### config.mk
export PLATFORM = ihp-sg13g2
export DESIGN_NAME = spi_word_framer
export DESIGN_NICKNAME = d
export VERILOG_FILES = /design/src/rtl/spi_pkg.sv /design/src/rtl/spi_word_framer.sv
export SDC_FILE = /design/constraint.sdc
export NUM_CORES = 1
export LEC_CHECK = 0
export BUFFER_PORTS_ARGS = -buffer_cell sg13g2_buf_2
export CAP_MARGIN = 20
export CELL_PAD_IN_SITES_DETAIL_PLACEMENT = 1
export CELL_PAD_IN_SITES_GLOBAL_PLACEMENT = 2
export CORE_MARGIN = 22
export CORE_UTILIZATION = 40
export DETAILED_ROUTE_END_ITERATION = 7
export PLACE_DENSITY = 0.91
export SLEW_MARGIN = 20
export SYNTH_ARGS = -nofsm -noshare
export SYNTH_HDL_FRONTEND = slang
export SYNTH_SLANG_ARGS = --single-unit
export TNS_END_PERCENT = 100
### constraint.sdc
create_clock -name i_Clk -period 1.85 [get_ports i_Clk]
set_input_delay 0.2775 -clock i_Clk [delete_from_list [all_inputs] [get_ports i_Clk]]
set_output_delay 0.2775 -clock i_Clk [all_outputs]
set_load 0.1 [all_outputs]
### src/rtl/spi_pkg.sv
// Shared definitions for the SPI word framer.
//   SPI_BYTE_W          : width of one byte on the SPI byte-stage interface
//   DEFAULT_WORD_BYTES  : default number of payload bytes per framed word
//   framer_state_e      : 2-bit framer FSM state encoding
package spi_pkg;

  localparam int unsigned SPI_BYTE_W         = 8;
  localparam int unsigned DEFAULT_WORD_BYTES = 8;

  typedef enum logic [1:0] {
    ST_IDLE    = 2'd0,
    ST_LOAD    = 2'd1,
    ST_WAIT_RX = 2'd2,
    ST_DONE    = 2'd3
  } framer_state_e;

endpackage

### src/rtl/spi_word_framer.sv
// Frames a multi-byte word into a sequence of byte transfers on an external
// SPI byte stage, MSB byte first, and assembles the bytes returned on MISO
// into a word (first received byte in the MSB).
//
// Ports
//   i_Clk, i_Rst_L     : clock, asynchronous active-low reset
//   i_Word, i_Word_DV  : word to send and its valid request
//   o_Word_Ready       : high while a new word can be accepted (IDLE)
//   o_Word, o_Word_DV  : received word and its one-cycle valid pulse
//   o_Busy             : high while a frame is in progress
//   o_TX_Byte, o_TX_DV : byte and byte-valid pulse to the byte stage
//   i_TX_Ready         : byte stage can accept a byte
//   i_RX_DV, i_RX_Byte : byte received by the byte stage
//   i_Cmd              : header byte, only used with the header option
//
// Build option
//   SPI_FRAMER_HDR_EN : send i_Cmd as an extra first byte; the byte received
//                       during that header transfer is discarded.
module spi_word_framer
  import spi_pkg::*;
#(
  parameter int unsigned WORD_BYTES = DEFAULT_WORD_BYTES
) (
  input  logic                             i_Clk,
  input  logic                             i_Rst_L,
  input  logic [SPI_BYTE_W*WORD_BYTES-1:0] i_Word,
  input  logic                             i_Word_DV,
  output logic                             o_Word_Ready,
  output logic [SPI_BYTE_W*WORD_BYTES-1:0] o_Word,
  output logic                             o_Word_DV,
  output logic                             o_Busy,
  output logic [SPI_BYTE_W-1:0]            o_TX_Byte,
  output logic                             o_TX_DV,
  input  logic                             i_TX_Ready,
  input  logic                             i_RX_DV,
  input  logic [SPI_BYTE_W-1:0]            i_RX_Byte,
  input  logic [SPI_BYTE_W-1:0]            i_Cmd
);

  localparam int unsigned WORD_W = SPI_BYTE_W * WORD_BYTES;
  localparam int unsigned CNT_W  = $clog2(WORD_BYTES + 1);
  localparam logic [CNT_W-1:0] LAST_CNT = CNT_W'(WORD_BYTES);

  framer_state_e         state, state_next;
  logic [WORD_W-1:0]     tx_sr, tx_sr_next;
  logic [WORD_W-1:0]     rx_sr, rx_sr_next;
  logic [WORD_W-1:0]     word_next;
  logic [CNT_W-1:0]      cnt, cnt_next;
  logic [SPI_BYTE_W-1:0] tx_byte_next;

`ifdef SPI_FRAMER_HDR_EN
  // Set while the header byte is the transfer in flight; the counter only
  // tracks payload bytes so it never needs to exceed WORD_BYTES.
  logic hdr_pend, hdr_pend_next;
`else
  logic unused_cmd;
  assign unused_cmd = ^i_Cmd;
`endif

  // Byte-valid depends on the live ready input so the pulse stays inside LOAD.
  assign o_TX_DV = (state == ST_LOAD) && i_TX_Ready;

  // Next-state and datapath update
  always_comb begin
    state_next   = state;
    tx_sr_next   = tx_sr;
    rx_sr_next   = rx_sr;
    cnt_next     = cnt;
    word_next    = o_Word;
    tx_byte_next = o_TX_Byte;
`ifdef SPI_FRAMER_HDR_EN
    hdr_pend_next = hdr_pend;
`endif
    unique case (state)
      ST_IDLE: begin
        if (i_Word_DV) begin
          state_next = ST_LOAD;
          tx_sr_next = i_Word;
          rx_sr_next = '0;
          cnt_next   = '0;
`ifdef SPI_FRAMER_HDR_EN
          hdr_pend_next = 1'b1;
          tx_byte_next  = i_Cmd;
`else
          tx_byte_next  = i_Word[WORD_W-1 -: SPI_BYTE_W];
`endif
        end
      end
      ST_LOAD: begin
        if (i_TX_Ready) state_next = ST_WAIT_RX;
      end
      ST_WAIT_RX: begin
        if (i_RX_DV) begin
`ifdef SPI_FRAMER_HDR_EN
          if (hdr_pend) begin
            hdr_pend_next = 1'b0;
            state_next    = ST_LOAD;
            tx_byte_next  = tx_sr[WORD_W-1 -: SPI_BYTE_W];
          end else
`endif
          begin
            rx_sr_next = {rx_sr[WORD_W-SPI_BYTE_W-1:0], i_RX_Byte};
            tx_sr_next = {tx_sr[WORD_W-SPI_BYTE_W-1:0], {SPI_BYTE_W{1'b0}}};
            cnt_next   = cnt + CNT_W'(1);
            if (cnt_next == LAST_CNT) begin
              state_next = ST_DONE;
              word_next  = rx_sr_next;
            end else begin
              state_next   = ST_LOAD;
              tx_byte_next = tx_sr_next[WORD_W-1 -: SPI_BYTE_W];
            end
          end
        end
      end
      ST_DONE: begin
        state_next = ST_IDLE;
      end
      default: state_next = ST_IDLE;
    endcase
  end

  // State, datapath and registered outputs
  always_ff @(posedge i_Clk or negedge i_Rst_L) begin
    if (!i_Rst_L) begin
      state        <= ST_IDLE;
      tx_sr        <= '0;
      rx_sr        <= '0;
      cnt          <= '0;
      o_Word       <= '0;
      o_TX_Byte    <= '0;
      o_Word_DV    <= 1'b0;
      o_Busy       <= 1'b0;
      o_Word_Ready <= 1'b1;
`ifdef SPI_FRAMER_HDR_EN
      hdr_pend     <= 1'b0;
`endif
    end else begin
      state        <= state_next;
      tx_sr        <= tx_sr_next;
      rx_sr        <= rx_sr_next;
      cnt          <= cnt_next;
      o_Word       <= word_next;
      o_TX_Byte    <= tx_byte_next;
      o_Word_DV    <= (state_next == ST_DONE);
      o_Busy       <= (state_next != ST_IDLE);
      o_Word_Ready <= (state_next == ST_IDLE);
`ifdef SPI_FRAMER_HDR_EN
      hdr_pend     <= hdr_pend_next;
`endif
    end
  end

endmodule

; Word level (Yosys, flattened, before mapping)
; Cells that the tools add are included.
[word_totals]
elab_cells = 44
input_bits = 85
out_inout_bits = 76
ff_bits = 193
[op_classes]
eq_ne = 8
n_mux = 18
reduce_logical = 8
add_sub_neg = 1
[op_table]
columns = op, count
row1 = $mux W56, 4
row2 = $pmux W56 S2, 2
row3 = $mux W8, 3
row4 = $pmux W8 S2, 1
row5 = $mux W2, 4
row6 = $mux W4, 2
row7 = $pmux W2 S4, 1
row8 = $pmux W4 S2, 1
row9 = $eq A2 B2 Y1 const B, 3
row10 = $ne A2 B2 Y1 const B, 3
row11 = $reduce_and A3 Y1, 2
row12 = $add A4 B1 Y4 const B, 1
row13 = $eq A4 B4 Y1 const B, 1
row14 = $logic_not A2 Y1, 2
row15 = $reduce_and A4 Y1, 1
row16 = $reduce_bool A2 Y1, 2
row17 = $eq A2 B1 Y1 const B, 1
row18 = $logic_and A1 B1 Y1, 1

; Longest topological paths before layout
; Gate-level depths: netlist (run 1).
[logic_depth]
ltp_word = 6
mapped_depth = 9
mapped_depth_nobuf = 4

; Worst setup path before layout (run 1)
; OpenSTA, ideal clock, no wires.
[synth_path]
path_type = register -> register
from = reg state[0]
to = reg o_Word[0]
required_time_ns = 1.724
slack_ns = 0.711
n_path_buf = 5
stages_incl_launch_ff = 10
arrival_ns = 1.013
setup_ns = 0.126
period_less_slack_ns = 1.139
path_cell_list = dfrbpq_1 -> buf_8 -> nand2b_1 -> buf_4 -> nor3_2 -> and2_1 -> buf_8 -> buf_16 -> buf_16 -> mux2_1
[synth_via]
elab_chain_cells = 2
[synth_lines]
columns = element, line
row1 = from (decl), spi_word_framer.sv:44  ; framer_state_e state, state_next;
row2 = from (signal assigned), spi_word_framer.sv:138  ; state <= state_next;
row3 = $eq A2 B2 Y1, spi_word_framer.sv:74  ; unique case (state)
row4 = $reduce_and A3 Y1 (no line), -
row5 = to (signal assigned), spi_word_framer.sv:142  ; o_Word <= word_next;
row6 = to (decl), spi_word_framer.sv:29  ; output logic [SPI_BYTE_W*WORD_BYTES-1:0] o_Word,
; Every way passes these cells.
; A chain may end at the register's enable or synchronous reset.

; Final worst setup path (run 1)
[layout_path]
from = reg state[0]
to = reg o_Word[52]
; Same word-level chain as after synthesis.

==> results.sh, run 1 <==
export IMPL_taps=0
export IMPL_drc=0
export IMPL_synthMuxAreaShare=0.220
export IMPL_slowest_stage="nand2b_1"
export IMPL_area_growth_pct=20.4
export IMPL_r2r_end="o_Word[52]"
export IMPL_slew_viol_final=0
export IMPL_synth_area_um2=14700
export IMPL_clk_pin_slew_ns=0.03
export IMPL_path_class="reg -> reg"
export IMPL_die_area_um2=55500
export IMPL_path_delay_family="simple AND/OR/NAND/NOR gates"
export IMPL_status="complete, but fails checks"
export IMPL_p_per_area_nw_per_um2=751
export IMPL_cts_setup_buffers=0
export IMPL_min_from="i_TX_Ready"
export IMPL_cp_num_buf_inv=3
export IMPL_power_frac_seq=0.542
export IMPL_synth_compound_area_frac=0.0530
export IMPL_synthTopCellsByArea="dfrbpq_1, mux2_1, a22oi_1, inv_1, buf_16"
export IMPL_r2r_start="state[0]"
export IMPL_final_cell_mix="dfrbpq_1, mux2_1, buf_2"
export IMPL_nNetsFinal=914
export IMPL_clock_skew_final_ns=0.00557
export IMPL_crit_path_end_kind="register"
export IMPL_setup_viol=0
export IMPL_die_height_um=236
export IMPL_synth_top_cell_area_share=0.644
export IMPL_period_share=0.881
export IMPL_cts_sinks=193
export IMPL_required_ns=2.10
export IMPL_grt_setup_unrepaired="false"
export IMPL_relSlewSlack=0.895
export IMPL_syn_nets=663
export IMPL_gp_congestion=0.539
export IMPL_clock_fmax_mhz=614
export IMPL_synth_simple_gate_area_frac=0.0199
export IMPL_grt_max_degree=17
export IMPL_synthCells=578
export IMPL_htree_levels=5
export IMPL_clock_latency_ns=0.37
export IMPL_timing_critical_path_from="state[0]"
export IMPL_swShare=0.209
export IMPL_slowest_delay_ns=0.25
export IMPL_violations="max-fanout violations"
export IMPL_drt_pass1_iterations=4
export IMPL_finalSetupTns_ns=0
export IMPL_ys_ff_latch=193
export IMPL_grt_ovfl_total=0
export IMPL_drv_cap=0
export IMPL_crit_fanout=8
export IMPL_ys_seq_area_frac=0.644
export IMPL_synth_xor_area_share=0
export IMPL_vias=5039
export IMPL_drv_fanout=1
export IMPL_hpwl_um=22300
export IMPL_ys_warn_count=1
export IMPL_grt_use_total=0.0699
export IMPL_rr_worst_depth=7
export IMPL_cts_buffer_depth=3
export IMPL_crit_arrival_ns=1.88
export IMPL_die_w_um=236
export IMPL_fin_crit_ns=1.63
export IMPL_drive_above_1_share=0.262
export IMPL_portBuffers=152
export IMPL_worst_pin_slew_ns=0.264
export IMPL_post_synth_top_area_cell="dfrbpq_1"
export IMPL_p_leak_nw=1220
export IMPL_ys_types=22
export IMPL_grt_pass1_vias=5831
export IMPL_num_fill_cells=2198
export IMPL_drtIter0Drc=169
export IMPL_diodes=0
export IMPL_worstHoldPathCells=2
export IMPL_wl_um=28800
export IMPL_hold_violations=0
export IMPL_grt_pass1_wl_um=43500
export IMPL_initial_core_util=0.407
export IMPL_ios=161
export IMPL_routedWlPerCell_um=34.8
export IMPL_peakVddDrop_mv=6.66
export IMPL_path_cells="nand2b_1 > nor3_2 > and2_2 > buf_8 > buf_4 > buf_1 > mux2_1"
export IMPL_synth_comb_area_leader="multiplexers"
export IMPL_whs_endpoint="state[0]"
export IMPL_row_count=50
export IMPL_power_switching_w=0.00277
export IMPL_combPwrFrac=0.172
export IMPL_intPower_w=0.0105
export IMPL_layout_setup_ws_ns=0.220
export IMPL_hold_path_class="in -> reg"
export IMPL_p_clk_frac=0.287
export IMPL_root_buffer="buf_8"
export IMPL_syn_mean_instance_area_um2=25.4
export IMPL_cts_tree="done"
export IMPL_core_area_um2=36100
export IMPL_synth_ff_type="dfrbpq_1"
export IMPL_layout_commonest_cell="dfrbpq_1"
export IMPL_antenna_found_initial=0
export IMPL_numCtsBuffers=49
export IMPL_pre_cts_ws_ns=0.0837
export IMPL_r2r_slack_ns=0.22
export IMPL_viasPerCell=6.09
export IMPL_drtAntennaViolNets=0
export IMPL_whs_ns=0.0642
export IMPL_cp_start_kind="register"
cell type report:
| type | instances | area, µm² | area share |
|---|---|---|---|
| Clock buffer | 49 | 1500 | 0.0851 |
| Clock inverter | 1 | 5.44 | 0.000308 |
| Inverter | 58 | 316 | 0.0179 |
| Multi-Input combinational cell | 287 | 4300 | 0.244 |
| Sequential cell | 193 | 9450 | 0.535 |
| Timing Repair Buffer | 240 | 2080 | 0.118 |
cell usage after synthesis (2+ instances only):
cell type  number
and2_1          3
a22oi_1        56
nand2_1        19
buf_1           7
inv_1          58
nand2b_1        2
buf_4           3
nand3_1         2
a21o_1          2
dfrbpq_1      193
buf_2          21
nor2_1          3
nor3_1          2
a21oi_1         3
buf_16          5
o21ai_1        13
buf_8           4
mux2_1        178
power groups by stage:
| stage | sequential [W] | clock, W | combinational, W |
|---|---|---|---|
| 5_1_grt | 0.00726 | 0.00403 | 0.00246 |
| 3_3_place_gp | 0.00723 | 0 | 0.00223 |
| 3_5_place_dp | 0.00725 | 0 | 0.00227 |
| 2_1_floorplan | 0.00743 | 0 | 0.00151 |
| 6_report | 0.00718 | 0.00380 | 0.00228 |
| 4_1_cts | 0.00720 | 0.00385 | 0.00230 |
stage by stage:
stage / power, W / util / std cells / instance area, µm²
after CTS: 0.0133 / 0.489 / 828 / 17700
after global routing: 0.0138 / 0.489 / 828 / 17700
after global placement: 0.00945 / 0.447 / 776 / 16100
after floorplan: 0.00893 / - / 578 / 14700
after detailed placement: 0.00952 / 0.447 / 778 / 16200
final: 0.0133 / 0.489 / 828 / 17700
repair_timing:
item,4_1_cts,5_1_grt
endpoints found under the setup margin,0,8
resized for setup,0,1
hold buffers,0,0
kinds of logic after synthesis:
logic type | count (synthesis)
DFF | 193
and+or+nand+nor | 35
buffers and inverters | 98
muxes | 178
AOI/OAI and AO/OA | 74
sequential cells by signal (all words and copies together) (netlist names):
| register | cells |
|---|---|
| o_Word | 64 |
| rx_sr | 56 |
| tx_sr | 56 |
| o_TX_Byte | 8 |
| cnt | 4 |
| state | 2 |
| o_Busy | 1 |
| o_Word_DV | 1 |
| o_Word_Ready | 1 |
worst max path at each step:
stage / end / cells after the start
floorplan: o_Word[0] / 9
CTS: o_Word[52] / 7
global route: o_Word[48] / 7
global placement: o_Word[61] / 6
detailed placement: o_Word[57] / 7
finish: o_Word[52] / 7
layer usage:
metal	part of all wire	track usage	wire (µm)	vias up
Metal5	0	0	0	-
Metal2	0.54	0.173	15600	2342
Metal1	-	-	-	2681
Metal4	0.0037	0	107	0
Metal3	0.45	0.113	13100	16
(Power assumes the default switching activity.)
==> run 2: changes to the inputs <==
CORE_MARGIN = default   (was 22)
TNS_END_PERCENT = 10   (was 100)
clock period = 2.07 ns   (was 1.85 ns; I/O delays follow)
==> run 2 against run 1 <==
Critical path type unchanged. Sequential power shrank 11%. Non-clock buffer count shrank 3. Critical path depth down 1. Register-to-register slack improved by 0.28 ns. Cell area is 0.34% lower. Total power is 11% lower. Highest routed layer unchanged. The run still ends with max-fanout violations unresolved. Global-route usage rose by 0.36 points. Setup slack better by 0.28 ns. Sequential share of layout area rose by 0.18 points.
==> results.sh, run 2 (synthesis results as in run 1) <==
export IMPL_crit_arrival_ns=1.82
export IMPL_layout_commonest_cell="dfrbpq_1"
export IMPL_num_fill_cells=2201
export IMPL_core_area_um2=36100
export IMPL_path_delay_family="simple AND/OR/NAND/NOR gates"
export IMPL_drive_above_1_share=0.257
export IMPL_grt_ovfl_total=0
export IMPL_slew_viol_final=0
export IMPL_cp_start_kind="register"
export IMPL_path_class="reg -> reg"
export IMPL_die_height_um=227
export IMPL_cts_resized=0
export IMPL_antenna_found_initial=0
export IMPL_p_leak_nw=1220
export IMPL_die_area_um2=51300
export IMPL_gp_congestion=0.502
export IMPL_cts_tree="done"
export IMPL_drv_cap=0
export IMPL_taps=0
export IMPL_violations="max-fanout violations"
export IMPL_cts_sinks=193
export IMPL_slowest_stage="nand2b_1"
export IMPL_hold_violations=0
export IMPL_cts_buffer_depth=3
export IMPL_layout_cells_non_filler=825
export IMPL_slowest_delay_ns=0.26
export IMPL_fin_total_pwr_w=0.0119
export IMPL_crit_path_end_kind="register"
export IMPL_clock_latency_ns=0.38
export IMPL_initial_core_util=0.407
export IMPL_routed_wl_metal3_um=12600
export IMPL_hpwl_um=21400
export IMPL_area_growth_pct=20.0
export IMPL_reg_top3="o_Word (64), rx_sr (56), tx_sr (56)"
export IMPL_hold_path_class="in -> reg"
export IMPL_numCtsBuffers=49
export IMPL_ios=161
export IMPL_period_share=0.759
export IMPL_p_per_area_nw_per_um2=673
export IMPL_grt_setup_unrepaired="false"
export IMPL_relSlewSlack=0.902
export IMPL_wl_metal4_um=182
export IMPL_crit_fanout=7
export IMPL_routedWlPerCell_um=34.0
export IMPL_vias=5056
export IMPL_largest_reg_flops=64
export IMPL_setup_viol=0
export IMPL_grt_use_total=0.0735
export IMPL_drv_fanout=1
export IMPL_root_buffer="buf_8"
export IMPL_portBuffers=152
export IMPL_post_place_cells=775
export IMPL_path_cells="nand2b_1 > nor3_2 > and2_1 > buf_2 > buf_1 > mux2_1"
export IMPL_wirelength_metal2_um=15300
export IMPL_required_ns=2.32
export IMPL_cp_num_buf_inv=2
export IMPL_finish_utilization=0.488
export IMPL_clock_fmax_mhz=637
export IMPL_die_w_um=227
export IMPL_finalSetupTns_ns=0
export IMPL_drtIter0Drc=208
export IMPL_drtAntennaViolNets=0
export IMPL_drc=0
export IMPL_wl_um=28000
export IMPL_row_count=50
export IMPL_clk_pin_slew_ns=0.03
export IMPL_clock_skew_final_ns=0.0196
export IMPL_nNetsFinal=911
export IMPL_grt_pass1_vias=5828
export IMPL_peakVddDrop_mv=7.25
export IMPL_cts_setup_buffers=0
export IMPL_status="complete, but fails checks"
export IMPL_grt_max_degree=17
export IMPL_postCtsHoldBufs=0
export IMPL_grt_pass1_wl_um=43000
export IMPL_fin_crit_ns=1.57
export IMPL_final_cell_mix="dfrbpq_1, mux2_1, buf_2"
export IMPL_worst_pin_slew_ns=0.247
export IMPL_regMostFlops="o_Word"
export IMPL_diodes=0
export IMPL_drt_pass1_iterations=4
export IMPL_viasPerCell=6.13
export IMPL_htree_levels=5
-- run 2: cell types whose count changed in the layout (fill, tap and decap cells not counted) --
| cell | before | now |
|---|---|---|
| and2_2 | 1 | 0 |
| buf_1 | 74 | 75 |
| and2_1 | 2 | 3 |
| buf_8 | 35 | 33 |
| buf_2 | 162 | 160 |
-- run 2: area by class of cell --
| cell class | count | area [µm²] | share of cell area |
|---|---|---|---|
| flip-flops and latches | 193 | 9450 | 0.537 |
| clock inverters | 1 | 5.44 | 0.000309 |
| inverters | 58 | 316 | 0.0179 |
| repair buffers | 237 | 2020 | 0.115 |
| clock buffers | 49 | 1500 | 0.0854 |
| multi-input cells | 287 | 4300 | 0.244 |
-- run 2: layer usage --
| layer | share of wire | vias to the layer above | global-route usage |
|---|---|---|---|
| Metal2 | 0.55 | 2356 | 0.187 |
| Metal5 | 0 | - | 0 |
| Metal4 | 0.0065 | 0 | 0 |
| Metal3 | 0.45 | 29 | 0.115 |
| Metal1 | - | 2671 | - |
-- run 2: final timing paths --
kind                                 start          to  slack, ns  cells after the start
worst max-delay path              state[0]   o_Word[9]       0.50                      6
worst min-delay path            i_TX_Ready    state[0]       0.08                      2
worst max register to register    state[0]   o_Word[9]       0.50                      6
worst min register to register    tx_sr[6]    tx_sr[6]       0.28                      2
max in group asynchronous          i_Rst_L   o_Word[9]       1.20                      4
min in group asynchronous          i_Rst_L  o_Word[48]       0.34                      2
-- run 2: power by group --
| part | total (W) | switching, W | internal, W |
|---|---|---|---|
| registers | 0.00641 | 0.000293 | 0.00612 |
| clock network | 0.00342 | 0.00113 | 0.00230 |
| logic | 0.00202 | 0.00106 | 0.000955 |
| total | 0.0119 | 0.00248 | 0.00937 |
-- run 2: stage by stage --
stage / instance area [µm²] / worst slack (ns) / hold slack (ns)
5_1_grt: 17600 / 0.301 / 0.00948
4_1_cts: 17600 / 0.480 / 0.0661
3_5_place_dp: 16100 / 0.500 / 0.279
6_report: 17600 / 0.499 / 0.0751
3_3_place_gp: 16100 / 0.519 / 0.272
2_1_floorplan: 14700 / 0.931 / 0.262
